### src/rtl/adder_prefix_pipe.sv
// Pipelined Kogge-Stone carry tree and final sum stage fed by per-bit generate/propagate/half-sum.
// A register rank follows every REG_EVERY prefix levels, and the last rank holds sum, carry-out and tag.
module adder_prefix_pipe #(
  parameter int WIDTH     = 32,
  parameter int REG_EVERY = 2,
  parameter int TAG_W     = 4
) (
  input  logic             clk,
  input  logic             rst_n,
  input  logic             flush,
  input  logic             in_valid,
  output logic             in_ready,
  input  logic [WIDTH-1:0] gen_in,
  input  logic [WIDTH-1:0] prop_in,
  input  logic [WIDTH-1:0] hsum_in,
  input  logic             cin_in,
  input  logic [TAG_W-1:0] tag_in,
  output logic             out_valid,
  input  logic             out_ready,
  output logic [WIDTH-1:0] sum_out,
  output logic             cout_out,
  output logic [TAG_W-1:0] tag_out
);

  localparam int LEVELS = $clog2(WIDTH);
  localparam int NSTAGE = (LEVELS + REG_EVERY - 1) / REG_EVERY;

  logic              advance;
  logic              load;
  logic [NSTAGE-1:0] valid_r;
  logic [TAG_W-1:0]  tag_r [NSTAGE];
  logic [WIDTH-1:0]  sum_s;
  logic [WIDTH-1:0]  sum_r;
  logic              cout_s;
  logic              cout_r;

  // The whole pipe moves in lockstep; bubbles are not collapsed.
  assign out_valid = valid_r[NSTAGE-1];
  assign advance   = out_ready | ~out_valid;
  assign in_ready  = advance;
  assign load      = advance & ~flush;

  assign sum_out  = sum_r;
  assign cout_out = cout_r;
  assign tag_out  = tag_r[NSTAGE-1];

  // Valid bits: flush clears every rank and overrides both load and shift.
  always_ff @(posedge clk or negedge rst_n) begin
    if (!rst_n) begin
      valid_r <= '0;
    end else if (flush) begin
      valid_r <= '0;
    end else if (advance) begin
      valid_r <= NSTAGE'({valid_r, in_valid});
    end
  end

  // Tag sideband travels alongside the data ranks.
  always_ff @(posedge clk or negedge rst_n) begin
    if (!rst_n) begin
      for (int s = 0; s < NSTAGE; s++) begin
        tag_r[s] <= '0;
      end
    end else if (load) begin
      tag_r[0] <= tag_in;
      for (int s = 1; s < NSTAGE; s++) begin
        tag_r[s] <= tag_r[s-1];
      end
    end
  end

  // Final result rank.
  always_ff @(posedge clk or negedge rst_n) begin
    if (!rst_n) begin
      sum_r  <= '0;
      cout_r <= 1'b0;
    end else if (load) begin
      sum_r  <= sum_s;
      cout_r <= cout_s;
    end
  end

  for (genvar s = 0; s < NSTAGE; s++) begin : g_stage
    localparam int LO = s * REG_EVERY;
    localparam int HI = ((s + 1) * REG_EVERY < LEVELS) ? (s + 1) * REG_EVERY : LEVELS;

    logic [WIDTH-1:0] g_i;
    logic [WIDTH-1:0] p_i;
    logic [WIDTH-1:0] h_i;
    logic             c_i;
    logic [WIDTH-1:0] g_o;
    logic [WIDTH-1:0] p_o;

    if (s == 0) begin : g_src
      assign g_i = gen_in;
      assign p_i = prop_in;
      assign h_i = hsum_in;
      assign c_i = cin_in;
    end else begin : g_src
      assign g_i = g_stage[s-1].g_rank.g_r;
      assign p_i = g_stage[s-1].g_rank.p_r;
      assign h_i = g_stage[s-1].g_rank.h_r;
      assign c_i = g_stage[s-1].g_rank.c_r;
    end

    // Prefix levels LO..HI-1: bit i absorbs bit i-2^k; bits below 2^k pass through.
    always_comb begin
      g_o = g_i;
      p_o = p_i;
      for (int k = LO; k < HI; k++) begin
        g_o = g_o | (p_o & (g_o << (1 << k)));
        p_o = p_o & ((p_o << (1 << k)) | ~({WIDTH{1'b1}} << (1 << k)));
      end
    end

    if (s < NSTAGE - 1) begin : g_rank
      logic [WIDTH-1:0] g_r;
      logic [WIDTH-1:0] p_r;
      logic [WIDTH-1:0] h_r;
      logic             c_r;

      // Intermediate rank: group G/P so far, plus half-sum and carry-in for the sum stage.
      always_ff @(posedge clk or negedge rst_n) begin
        if (!rst_n) begin
          g_r <= '0;
          p_r <= '0;
          h_r <= '0;
          c_r <= 1'b0;
        end else if (load) begin
          g_r <= g_o;
          p_r <= p_o;
          h_r <= h_i;
          c_r <= c_i;
        end
      end
    end else begin : g_final
      // Carry into bit i is group G over [i-1:0]; bit 0 takes the raw carry-in.
      always_comb begin
        sum_s  = h_i ^ {g_o[WIDTH-2:0], c_i};
        cout_s = g_o[WIDTH-1];
      end
    end
  end

endmodule

### config.mk
export PLATFORM = ihp-sg13g2
export DESIGN_NAME = adder_prefix_pipe
export DESIGN_NICKNAME = d
export VERILOG_FILES = /design/src/rtl/adder_prefix_pipe.sv
export SDC_FILE = /design/constraint.sdc
export NUM_CORES = 1
export LEC_CHECK = 0
export ABC_CLOCK_PERIOD_IN_PS = 1060
export BUFFER_PORTS_ARGS = -buffer_cell sg13g2_buf_1
export CAP_MARGIN = 10
export CORE_MARGIN = 20
export CORE_UTILIZATION = 50
export DETAILED_ROUTE_END_ITERATION = 16
export PLACE_DENSITY = 0.84
export SYNTH_ARGS = -nofsm -noshare
export SYNTH_HDL_FRONTEND = slang
export SYNTH_SLANG_ARGS = --single-unit
### constraint.sdc
create_clock -name clk -period 1.06 [get_ports clk]
set_input_delay 0.212 -clock clk [delete_from_list [all_inputs] [get_ports clk]]
set_output_delay 0.212 -clock clk [all_outputs]
set_load 0.05 [all_outputs]
# Word level (Yosys, flattened, before mapping)
# Cells that the tools add are included.
# classes
n_eq_ne,0
magnitude_cmp,0
n_shift,0
n_div,0
n_addsub,0
n_mux,2
bitwise,19
reduce_logical,1
mul,0
# ops
cell,count
$and A32 B32 Y32,9
$or A32 B32 Y32,5
$xor A32 B32 Y32,1
$mux W3,2
$not A1 Y1,2
$reduce_bool A2 Y1,1
$and A1 B1 Y1,1
$or A1 B1 Y1,1
# word_totals
word_cells,36
latchBits,0
output_inout_bits,39
inputBits,106
ff_bits,242
romBits,0
mem_bits_rw,0
n_memories,0

# Longest topological paths before layout
# Gate-level depths: netlist of the first run.
# depth
depth_word,4
mapped_depth,6
mapped_depth_nobuf,3

# Least setup slack after synthesis of the first run
# Ideal clock, no wire load.
# synth_timing
kind,register -> register
start,register valid_r[2]
end,register tag_r[4] in the netlist's numbering
required_ps,938
path_buffers,3
path_slack_ps,-35
setup_ps,122
period_less_slack_ps,1095
stages_incl_launch_ff,7
arrival_time_ps,973
cell_sequence,dfrbpq_1 > nor2b_1 > buf_4 > or2_1 > buf_4 > buf_8 > mux2_1
# synth_via
elab_chain_len,3
# synth_rtl
item,line,text
"start, declared",30,logic [NSTAGE-1:0] valid_r;
"start signal, assigned",54,"valid_r <= NSTAGE'({valid_r, in_valid});"
$not A1 Y1,39,assign advance = out_ready | ~out_valid;
$or A1 B1 Y1,39,
$and A1 B1 Y1,41,assign load = advance & ~flush;
"end signal, assigned by index",67,tag_r[s] <= tag_r[s-1];
"end, declared",31,logic [TAG_W-1:0] tag_r [NSTAGE];
# No other way between the ends.
# A chain may end at the register's enable or synchronous reset.

# Worst setup path in the final report of the first run
# layout_timing
start,register valid_r[2]
end,register g_stage[1].g_rank.p_r[17]
# layout_via
elab_chain_len,3
# layout_rtl
item,line,text
$not A1 Y1,39,
$or A1 B1 Y1,39,
$and A1 B1 Y1,41,
"end signal, assigned",131,p_r <= p_o;
"end, declared",118,logic [WIDTH-1:0] p_r;
# No other way between the ends.

==> flow_summary_export.csv, run 1 <==
group,metric,value,unit
outcome,status,"completed",
setup_path,crit_path_end_kind,"register",
cts,clkSlewWorstSetupHoldPaths,0.03,ns
min_path,hold_path_class,"input port to register",
grt,first_global_vias,7382,
min_path,hold-path-cell-count,3,
cts,clock_latency,0.30,ns
detailed_routing,wl_metal2,17050,um
synth,ys.flop_type,"dfrbpq_1",
synth,synthTopCellsByCount,"222 x dfrbpq_1, 164 x mux2_1, 149 x o21ai_1",
detailed_routing,firstDrtPassIters,4,
min_path,min_to,"valid_r[0]",
detailed_routing,finalWirelength,33860,um
setup_path,startpoint_type,"register",
synth,synth_nets,917,
floorplanning,row_count,49,
setup_path,path_max_fanout,8,
floorplanning,initial_core_util,0.5139,
floorplanning,ios,145,
setup_path,worstSetupPathType,"register to register",
finish,diodes,0,
grt,grt_use_total,0.08428,
setup_path,r2r_slack,0.01,ns
timing,maxSlewViolCount,0,
grt,globalRoute.totalOverflow,0,
place,place.gp.congestion,0.5784,
detailed_routing,drc,0,
min_path,worstHoldStart,"in_valid",
detailed_routing,vias,6939,
finish,drive_gt1_frac,0.1160,
synth,netlist.area_leader.share,0.6027,
cts,clk_path_buf_depth,3,
power_and_ir_drop,powerDensity,1053,nW/um2
synth,synth_seq_area_share,0.6027,
timing,slew-limit-headroom,0.9021,
detailed_routing,wl_per_cell,31.67,um
setup_path,reg2reg_to,"g_stage[1].g_rank.p_r[17]",
grt,grt_max_degree,9,
timing,finalCritPeriodShare,0.9862,
synth,postSynthCellCount,811,
setup_path,crit_required,1.22,ns
power_and_ir_drop,p_leak,1019,nW
timing,min_period,1.045,ns
synth,synth_seq_cells,222,
setup_path,cp.arrival,1.21,ns
detailed_routing,dr_wl_metal3,15860,um
floorplanning,die-area,52890,um2
cts,h-tree-depth,2,
finish,nets,1176,
timing,hold_ws,0.09117,ns
floorplanning,taps,0,
finish,area_delta_synth_final,20.88,%
timing,drv_fanout,0,
cts,clock_sinks,222,
grt,grt_pass1_wl,51390,um
run,maxCapViolations,0,
setup_path,r2r-start,"valid_r[2]",
synth,yosysWarnings,1,
place,place_ws,-0.04870,ns
power_and_ir_drop,power,22.97,mW
floorplanning,die_h,230.0,um
detailed_routing,ant_nets,0,
synth,synth_area_leaders,"dfrbpq_1 60%, mux2_1 16%, o21ai_1 7.5%",
timing,timing.fmax,0.9566,GHz
cts,numCtsBuffers,33,
synth,syn_avg_cell_area,22.25,um2
power_and_ir_drop,ir_drop,9.958,mV
timing,final-hold-violation-count,0,
synth,ys_types,19,
finish,n_fill_cell,1634,
timing,clock_skew,0.008689,ns
detailed_routing,vias_per_cell,6.491,
detailed_routing,metal4_length,940,um
timing,worstMarginPinSlew,0.2455,ns
timing,rsz0062_at_grt,"yes",
synth,synth_top_area_cell,"dfrbpq_1",
floorplanning,core-area,35120,um2
grt,antenna_found_initial,0,
floorplanning,dieWidth,230.0,um
synth,synth_most_common_cell,"dfrbpq_1",
place,dpl.hpwl,27320,um
setup_path,rr_worst_depth,7,
cts,cts_tree,"built",
timing,setup_slack,0.01459,ns
detailed_routing,initialDrtViolationCount,274,
cts,cts-root-buf,"buf_8",
timing,setup_viol,0,
synth,syn-cell-area,18050,um2
place,port_buffers,143,
cts,cts.hold.buffers_added,0,
flip-flops by register name, indices dropped and copies added, names as in the netlist:
register            cells
tag_out                 4
g_stage.g_rank.g_r     64
cout_out                1
g_stage.g_rank.p_r     44
sum_out                32
g_stage.g_rank.h_r     64
valid_r                 3
g_stage.g_rank.c_r      2
tag_r                   8
how the worst max path moves through the flow:
| stage | start | endpoint | depth (start not counted) |
|---|---|---|---|
| after floorplan | valid_r[2] | tag_r[4] | 6 |
| after detailed placement | out_ready | g_stage[0].g_rank.p_r[9] | 7 |
| after global placement | out_ready | tag_out[2] | 6 |
| final | valid_r[2] | g_stage[1].g_rank.p_r[17] | 7 |
| after CTS | valid_r[2] | in_ready | 4 |
| after global routing | valid_r[2] | in_ready | 4 |
per-layer routing:
| layer | GRT usage | vias to the layer above | share of wire |
|---|---|---|---|
| Metal1 | - | 3597 | - |
| Metal4 | 0.0006678 | 0 | 0.028 |
| Metal3 | 0.1414 | 157 | 0.47 |
| Metal5 | 0 | - | 0 |
| Metal2 | 0.2011 | 3185 | 0.50 |
placed cells by master (no fill, tap or decap), types with 30 or more instances in the layout:
master / count
buf_8: 42
or2_1: 37
dfrbpq_1: 221
buf_2: 30
a21oi_1: 78
nand2_1: 51
buf_1: 183
o21ai_1: 149
mux2_1: 164
buf_16: 37
where the power goes:
group          switching, mW  internal [mW]  total [mW]
Combinational           1.81           1.36        3.17
Clock                   2.25           4.17        6.42
Sequential             0.566           12.8        13.4
Total                   4.63           18.3        23.0
through the flow:
stage / utilization / cells / area, um2 / TNS, ns
2_1_floorplan: - / 811 / 18050 / 0
3_3_place_gp: 0.5718 / 1030 / 20080 / -0.005714
3_5_place_dp: 0.5718 / 1030 / 20080 / -0.6388
4_1_cts: 0.6130 / 1065 / 21530 / -0.01104
5_1_grt: 0.6212 / 1069 / 21810 / -0.2469
6_report: 0.6212 / 1069 / 21810 / 0
cells by family after synthesis:
group / after synthesis / share of synthesized area
buf+inv: 51 / 0.03861
flops: 222 / 0.6027
simple gates: 110 / 0.05098
mux: 164 / 0.1649
compound gates: 232 / 0.1171
xor+xnor: 32 / 0.02574
repair_timing:
action / 4_1_cts / 5_1_grt
setup buffers: 1 / 4
pin swaps: 0 / 7
endpoints found under the setup margin: 2 / 69
gates resized for setup: 7 / 28
gates cloned: 0 / 0
cell type report:
| class | count | area, um2 | share of cell area |
|---|---|---|---|
| Sequential cell | 222 | 10880 | 0.4986 |
| Clock inverter | 1 | 7.258 | 0.0003327 |
| Multi-Input combinational cell | 538 | 6479 | 0.2970 |
| Clock buffer | 33 | 1388 | 0.06363 |
| Timing Repair Buffer | 268 | 3012 | 0.1381 |
| Inverter | 7 | 50.80 | 0.002329 |
worst max-delay path, cell delays in order, from the launching register on:
cell	delay, ns
dfrbpq_2	0.18
nor2b_2	0.10
buf_8	0.09
buf_8	0.07
or2_2	0.17
buf_8	0.12
buf_1	0.09
o21ai_1	0.10
Power figures use the tool's default switching activity.
==> run 2: changes to the inputs <==
--- a/config.mk
+++ b/config.mk
@@ -5,13 +5,14 @@
 export SDC_FILE = /design/constraint.sdc
 export NUM_CORES = 1
 export LEC_CHECK = 0
+export ABC_AREA = 1
 export ABC_CLOCK_PERIOD_IN_PS = 1060
 export BUFFER_PORTS_ARGS = -buffer_cell sg13g2_buf_1
 export CAP_MARGIN = 10
 export CORE_MARGIN = 20
 export CORE_UTILIZATION = 50
 export DETAILED_ROUTE_END_ITERATION = 16
-export PLACE_DENSITY = 0.84
+export PLACE_DENSITY = 0.83
 export SYNTH_ARGS = -nofsm -noshare
 export SYNTH_HDL_FRONTEND = slang
 export SYNTH_SLANG_ARGS = --single-unit
==> run 2 against run 1 <==
  * Combinational power decreased by 22%
  * Setup slack improved by 0.040 ns
  * Critical endpoint is now g_stage[0].g_rank.g_r[20]
  * Count of clock-buffer cells in the layout unchanged
  * Design area increased by 5.2%
  * Critical path type unchanged
  * Non-clock buffer count increased by 24
  * Synthesized cell count increased by 58%
  * Clock power about the same
  * Critical path depth unchanged
==> flow_summary_export.csv, run 2 <==
group,metric,value,unit
outcome,status,"completed",
synth,syn_avg_cell_area,15.39,um2
grt,grt_max_degree,9,
synth,ys_types,20,
finish,n_fill_cell,1939,
timing,finalCritPeriodShare,0.9483,
detailed_routing,vias,8846,
grt,use_metal3,0.1389,
place,dpl.hpwl,31190,um
detailed_routing,wl_metal2,20330,um
floorplanning,row_count,51,
timing,timing.fmax,0.9948,GHz
cts,clock_latency,0.30,ns
timing,drv_fanout,0,
power_and_ir_drop,powerDensity,947.7,nW/um2
timing,worstMarginPinSlew,0.2515,ns
run,maxCapViolations,0,
setup_path,crit_required,1.24,ns
min_path,hold-path-cell-count,3,
finish,layout_common_cells,"350 x nand2_1, 221 x dfrbpq_1, 208 x buf_1, 177 x inv_1, 157 x o21ai_1",
floorplanning,die-area,56860,um2
timing,final-hold-violation-count,0,
detailed_routing,drc,0,
detailed_routing,finalWirelength,38160,um
power_and_ir_drop,power,21.76,mW
finish,top_regs,"g_stage.g_rank.g_r x64, g_stage.g_rank.h_r x64, g_stage.g_rank.p_r x44",
grt,grt_use_total,0.08746,
finish,area_delta_synth_final,16.60,%
detailed_routing,metal4_length,1097,um
floorplanning,dieWidth,238.4,um
cts,cts.hold.buffers_added,0,
synth,postSynthCellCount,1279,
cts,clock_sinks,222,
setup_path,worstSetupPathType,"register to register",
synth,synthTopCellsByCount,"350 x nand2_1, 222 x dfrbpq_1, 177 x inv_1",
synth,synth_most_common_cell,"nand2_1",
setup_path,rr_worst_depth,7,
cts,cts_tree,"built",
setup_path,cp.arrival,1.18,ns
finish,final_common_cell,"nand2_1",
floorplanning,initial_core_util,0.5152,
synth,synth_nets,1385,
floorplanning,die_h,238.4,um
timing,maxSlewViolCount,0,
synth,ys.flop_type,"dfrbpq_1",
setup_path,startpoint_type,"register",
finish,drive_gt1_frac,0.07930,
detailed_routing,vias_per_cell,5.703,
detailed_routing,initialDrtViolationCount,425,
synth,synth_top_area_cell,"dfrbpq_1",
finish,multi_input_area,6782,um2
grt,grt_pass1_wl,59740,um
timing,setup_viol,0,
grt,metal4_usage,0.001141,
min_path,hold_path_class,"input port to register",
cts,h-tree-depth,2,
timing,rsz0062_at_grt,"no",
synth,netlist.area_leader.share,0.5523,
place,place_ws,-0.1877,ns
synth,synth_seq_cells,222,
timing,slew-limit-headroom,0.8997,
place,place.gp.congestion,0.5607,
grt,grt_use_metal2,0.2182,
synth,synth_area_leaders,"dfrbpq_1 55%, nand2_1 13%, o21ai_1 7.2%",
synth,synth_seq_area_share,0.5523,
finish,layout.cells.non_filler,1551,
timing,min_period,1.005,ns
floorplanning,core-area,38220,um2
cts,clkSlewWorstSetupHoldPaths,0.03,ns
detailed_routing,dr_wl_metal3,16730,um
setup_path,crit_path_end_kind,"register",
grt,globalRoute.totalOverflow,0,
grt,first_global_vias,9131,
cts,clk_path_buf_depth,3,
timing,setup_slack,0.05481,ns
cts,numCtsBuffers,33,
cts,cts-root-buf,"buf_8",
floorplanning,taps,0,
floorplanning,ios,145,
detailed_routing,firstDrtPassIters,4,
grt,grt-busiest-layer,"Metal2",
finish,diodes,0,
finish,nets,1658,
synth,syn-cell-area,19690,um2
power_and_ir_drop,p_leak,1112,nW
detailed_routing,wl_per_cell,24.60,um
timing,clock_skew,0.007238,ns
setup_path,path_max_fanout,8,
detailed_routing,ant_nets,0,
grt,antenna_found_initial,0,
setup_path,r2r_slack,0.05,ns
synth,yosysWarnings,1,
power_and_ir_drop,ir_drop,22.85,mV
place,numPlacedInstances,1517,
place,port_buffers,143,
finish,ff_latch_area,10880,um2
==> run 2: worst max-delay path: stages (launching register included) <==
cell and delay, ns:
dfrbpq_2 0.20, a21oi_2 0.12, buf_2 0.13, buf_8 0.10, buf_4 0.11, buf_1 0.10, nor2_1 0.06, a21oi_1 0.06
==> run 2: logic make-up (layout without fill, tap and decap cells) <==
group	after synthesis	after routing	synth area share
AO/OA/AOI/OAI	214	214	0.09888
XOR/XNOR	17	17	0.01253
buffers and inverters	232	504	0.1032
flip-flops	222	222	0.5523
AND/OR/NAND/NOR	594	594	0.2330
==> run 2: what timing repair did <==
action                     in CTS  in global routing
gates cloned                    0                  0
setup endpoints to repair       9                 31
pin swaps                       1                  0
setup buffers                   1                  0
gates resized for setup         3                  7
==> run 2: path summary, 6_finish.rpt <==
check,end,start
max in group asynchronous,g_stage[1].g_rank.p_r[17],rst_n
setup / recovery,g_stage[0].g_rank.g_r[20],valid_r[2]
hold reg to reg,sum_out[0],sum_out[0]
setup reg to reg,g_stage[0].g_rank.g_r[20],valid_r[2]
min in group asynchronous,g_stage[0].g_rank.g_r[29],rst_n
hold / removal,g_stage[0].g_rank.h_r[14],hsum_in[14]
==> run 2: per-stage QoR <==
| step | hold slack [ns] | cell area (um2) | TNS [ns] | utilization |
|---|---|---|---|---|
| 2_1_floorplan | 0.2643 | 19690 | 0 | - |
| 3_3_place_gp | 0.2735 | 21490 | -0.08920 | 0.5622 |
| 3_5_place_dp | 0.2786 | 21510 | -2.830 | 0.5628 |
| 4_1_cts | 0.05096 | 22930 | 0 | 0.6000 |
| 5_1_grt | 0.04895 | 22960 | 0 | 0.6007 |
| 6_report | 0.07071 | 22960 | 0 | 0.6007 |
==> run 2: per-layer routing <==
metal   up-vias  part of all wire
Metal1     4713                 -
Metal2     3932              0.53
Metal3      201              0.44
Metal4        0             0.029
Metal5        -                 0
==> run 2: final cells by class <==
class                   count  share of cell area
inverters                 178             0.04244
clock inverters             1           0.0003161
flip-flops and latches    222              0.4738
multi-input cells         825              0.2954
repair buffers            292              0.1276
clock buffers              33             0.06046
==> run 2: power by group <==
part | internal [mW] | switching (mW) | total (mW)
Clock | 4.16 | 2.29 | 6.45
Sequential | 12.4 | 0.429 | 12.8
Combinational | 0.889 | 1.59 | 2.48
==> run 3: changes to the inputs <==
--- a/config.mk
+++ b/config.mk
@@ -9,10 +9,14 @@
 export ABC_CLOCK_PERIOD_IN_PS = 1060
 export BUFFER_PORTS_ARGS = -buffer_cell sg13g2_buf_1
 export CAP_MARGIN = 10
+export CELL_PAD_IN_SITES_DETAIL_PLACEMENT = 1
+export CELL_PAD_IN_SITES_GLOBAL_PLACEMENT = 2
 export CORE_MARGIN = 20
-export CORE_UTILIZATION = 50
+export CORE_UTILIZATION = 38
+export CTS_CLUSTER_SIZE = 6
 export DETAILED_ROUTE_END_ITERATION = 16
-export PLACE_DENSITY = 0.83
+export PLACE_DENSITY = 0.93
 export SYNTH_ARGS = -nofsm -noshare
 export SYNTH_HDL_FRONTEND = slang
 export SYNTH_SLANG_ARGS = --single-unit
+export TNS_END_PERCENT = 10
==> run 3 against run 2 <==
  * Wire length increased by 12%
  * Total power increased by 11%
  * Design area increased by 3.2%
  * Clock skew fell by 0.00089 ns
  * Combinational power rose by 2%
  * Fmax is 2.6% higher
  * Die area rose by 26%
  * Utilization shrank 13 points
  * Highest routed layer unchanged
  * Register-to-register slack better by 0.03 ns
  * Flip-flop and latch count stayed put
  * Critical path depth fell by 1
==> flow_summary_export.csv, run 3 (same netlist as run 2, synthesis figures left out) <==
group,metric,value,unit
setup_path,crit_path_end_kind,"register",
grt,grt_max_degree,9,
setup_path,path_max_fanout,8,
timing,hold_ws,0.07348,ns
timing,clock_skew,0.006352,ns
detailed_routing,ant_nets,0,
setup_path,cp-endpoint,"g_stage[0].g_rank.g_r[27]",
cts,post-cts-setup-buffers,0,
floorplanning,die-area,71630,um2
timing,maxSlewViolCount,0,
finish,diodes,0,
timing,finalCritPeriodShare,0.9239,
detailed_routing,firstDrtPassIters,4,
cts,numCtsBuffers,46,
finish,final_common_cell,"nand2_1",
power_and_ir_drop,power,24.23,mW
finish,stdcell_area,23700,um2
floorplanning,dieWidth,267.6,um
cts,clock_latency,0.30,ns
detailed_routing,drc,0,
timing,final-hold-violation-count,0,
cts,cts-root-buf,"buf_8",
floorplanning,row_count,59,
grt,grt_use_total,0.07874,
finish,layout_common_cells,"350 x nand2_1, 221 x dfrbpq_1, 211 x buf_1, 177 x inv_1, 157 x o21ai_1",
place,postPlaceCellArea,21630,um2
grt,grt_pass1_wl,66790,um
setup_path,r2r-start,"valid_r[2]",
power_and_ir_drop,p_leak,1687,nW
detailed_routing,finalWirelength,42920,um
timing,slew-limit-headroom,0.8979,
timing,rsz0062_at_grt,"yes",
grt,first_global_vias,9796,
cts,clkSlewWorstSetupHoldPaths,0.02,ns
place,place.gp.congestion,0.5455,
finish,drive_gt1_frac,0.08795,
setup_path,rr_worst_depth,6,
finish,area_delta_synth_final,20.38,%
outcome,status,"completed",
detailed_routing,initialDrtViolationCount,297,
finish,top_regs,"g_stage.g_rank.g_r x64, g_stage.g_rank.h_r x64, g_stage.g_rank.p_r x44",
run,maxCapViolations,0,
cts,h-tree-depth,3,
floorplanning,core-area,50630,um2
place,port_buffers,143,
cts,clk_path_buf_depth,3,
floorplanning,die_h,267.6,um
min_path,hold_path_class,"input port to register",
grt,globalRoute.totalOverflow,0,
timing,setup_viol,0,
timing,min_period,0.9793,ns
setup_path,reg2reg_to,"g_stage[0].g_rank.g_r[27]",
timing,worstMarginPinSlew,0.2561,ns
setup_path,crit_start,"valid_r[2]",
setup_path,cp.arrival,1.16,ns
timing,timing.fmax,1.021,GHz
cts,clock_sinks,222,
detailed_routing,vias_per_cell,5.599,
floorplanning,ios,145,
setup_path,startpoint_type,"register",
place,dpl.hpwl,34430,um
finish,nets,1670,
floorplanning,taps,0,
detailed_routing,wl_per_cell,27.36,um
setup_path,crit_required,1.24,ns
timing,drv_fanout,0,
floorplanning,initial_core_util,0.3889,
power_and_ir_drop,ir_drop,24.43,mV
cts,cts_tree,"built",
power_and_ir_drop,powerDensity,1022,nW/um2
grt,antenna_found_initial,0,
setup_path,r2r_slack,0.08,ns
setup_path,worstSetupPathType,"register to register",
detailed_routing,vias,8785,
-- run 3: report_power, final --
group / internal [mW] / switching, mW
registers: 12.4 / 0.435
clock network: 6.12 / 2.74
logic: 0.908 / 1.63
total: 19.4 / 4.81
-- run 3: critical path: stages (launching register included) --
cell	delay (ns)
dfrbpq_2	0.19
nand2_2	0.04
nand2b_2	0.15
buf_4	0.16
buf_2	0.13
nor2_1	0.10
a21oi_1	0.08
-- run 3: timing repair --
action / in CTS / in global routing
hold buffers: 0 / 0
setup endpoints to repair: 1 / 2
resized for setup: 1 / 2
-- run 3: layout make-up --
cell class                      instances  area [um2]
Clock buffer                           53        2056
Fill cell                            3503       26930
Timing Repair Buffer                  291        3014
Inverter                              178       974.3
Sequential cell                       222       10880
Multi-Input combinational cell        825        6782
-- run 3: worst min path at each step --
stage                           endpoint  cells after the start  slack [ns]        start
2_1_floorplan                 tag_out[0]                      2        0.26   tag_out[0]
3_3_place_gp                  tag_out[1]                      2        0.28   tag_out[1]
3_5_place_dp                  tag_out[1]                      2        0.28   tag_out[1]
4_1_cts            g_stage[0].g_rank.c_r                      3        0.05       cin_in
5_1_grt        g_stage[0].g_rank.h_r[11]                      3        0.04  hsum_in[11]
6_report       g_stage[0].g_rank.h_r[18]                      3        0.07  hsum_in[18]
-- run 3: per-stage QoR --
step / instances / utilization / TNS (ns) / worst slack (ns)
after floorplan: 1279 / - / 0 / 0.03225
after global placement: 1515 / 0.4271 / -1.193 / -0.03946
after detailed placement: 1516 / 0.4273 / -3.553 / -0.09868
after CTS: 1569 / 0.4679 / 0 / 0.03714
after global routing: 1569 / 0.4681 / -0.003446 / -0.002077
final: 1569 / 0.4681 / 0 / 0.08071
-- run 3: layer usage --
| metal | share of wire | global-route usage | wire length (um) |
|---|---|---|---|
| Metal2 | 0.55 | 0.1942 | 23470 |
| Metal3 | 0.44 | 0.1267 | 19060 |
| Metal4 | 0.0089 | 0.0008393 | 384 |
| Metal5 | 0 | 0 | 0 |
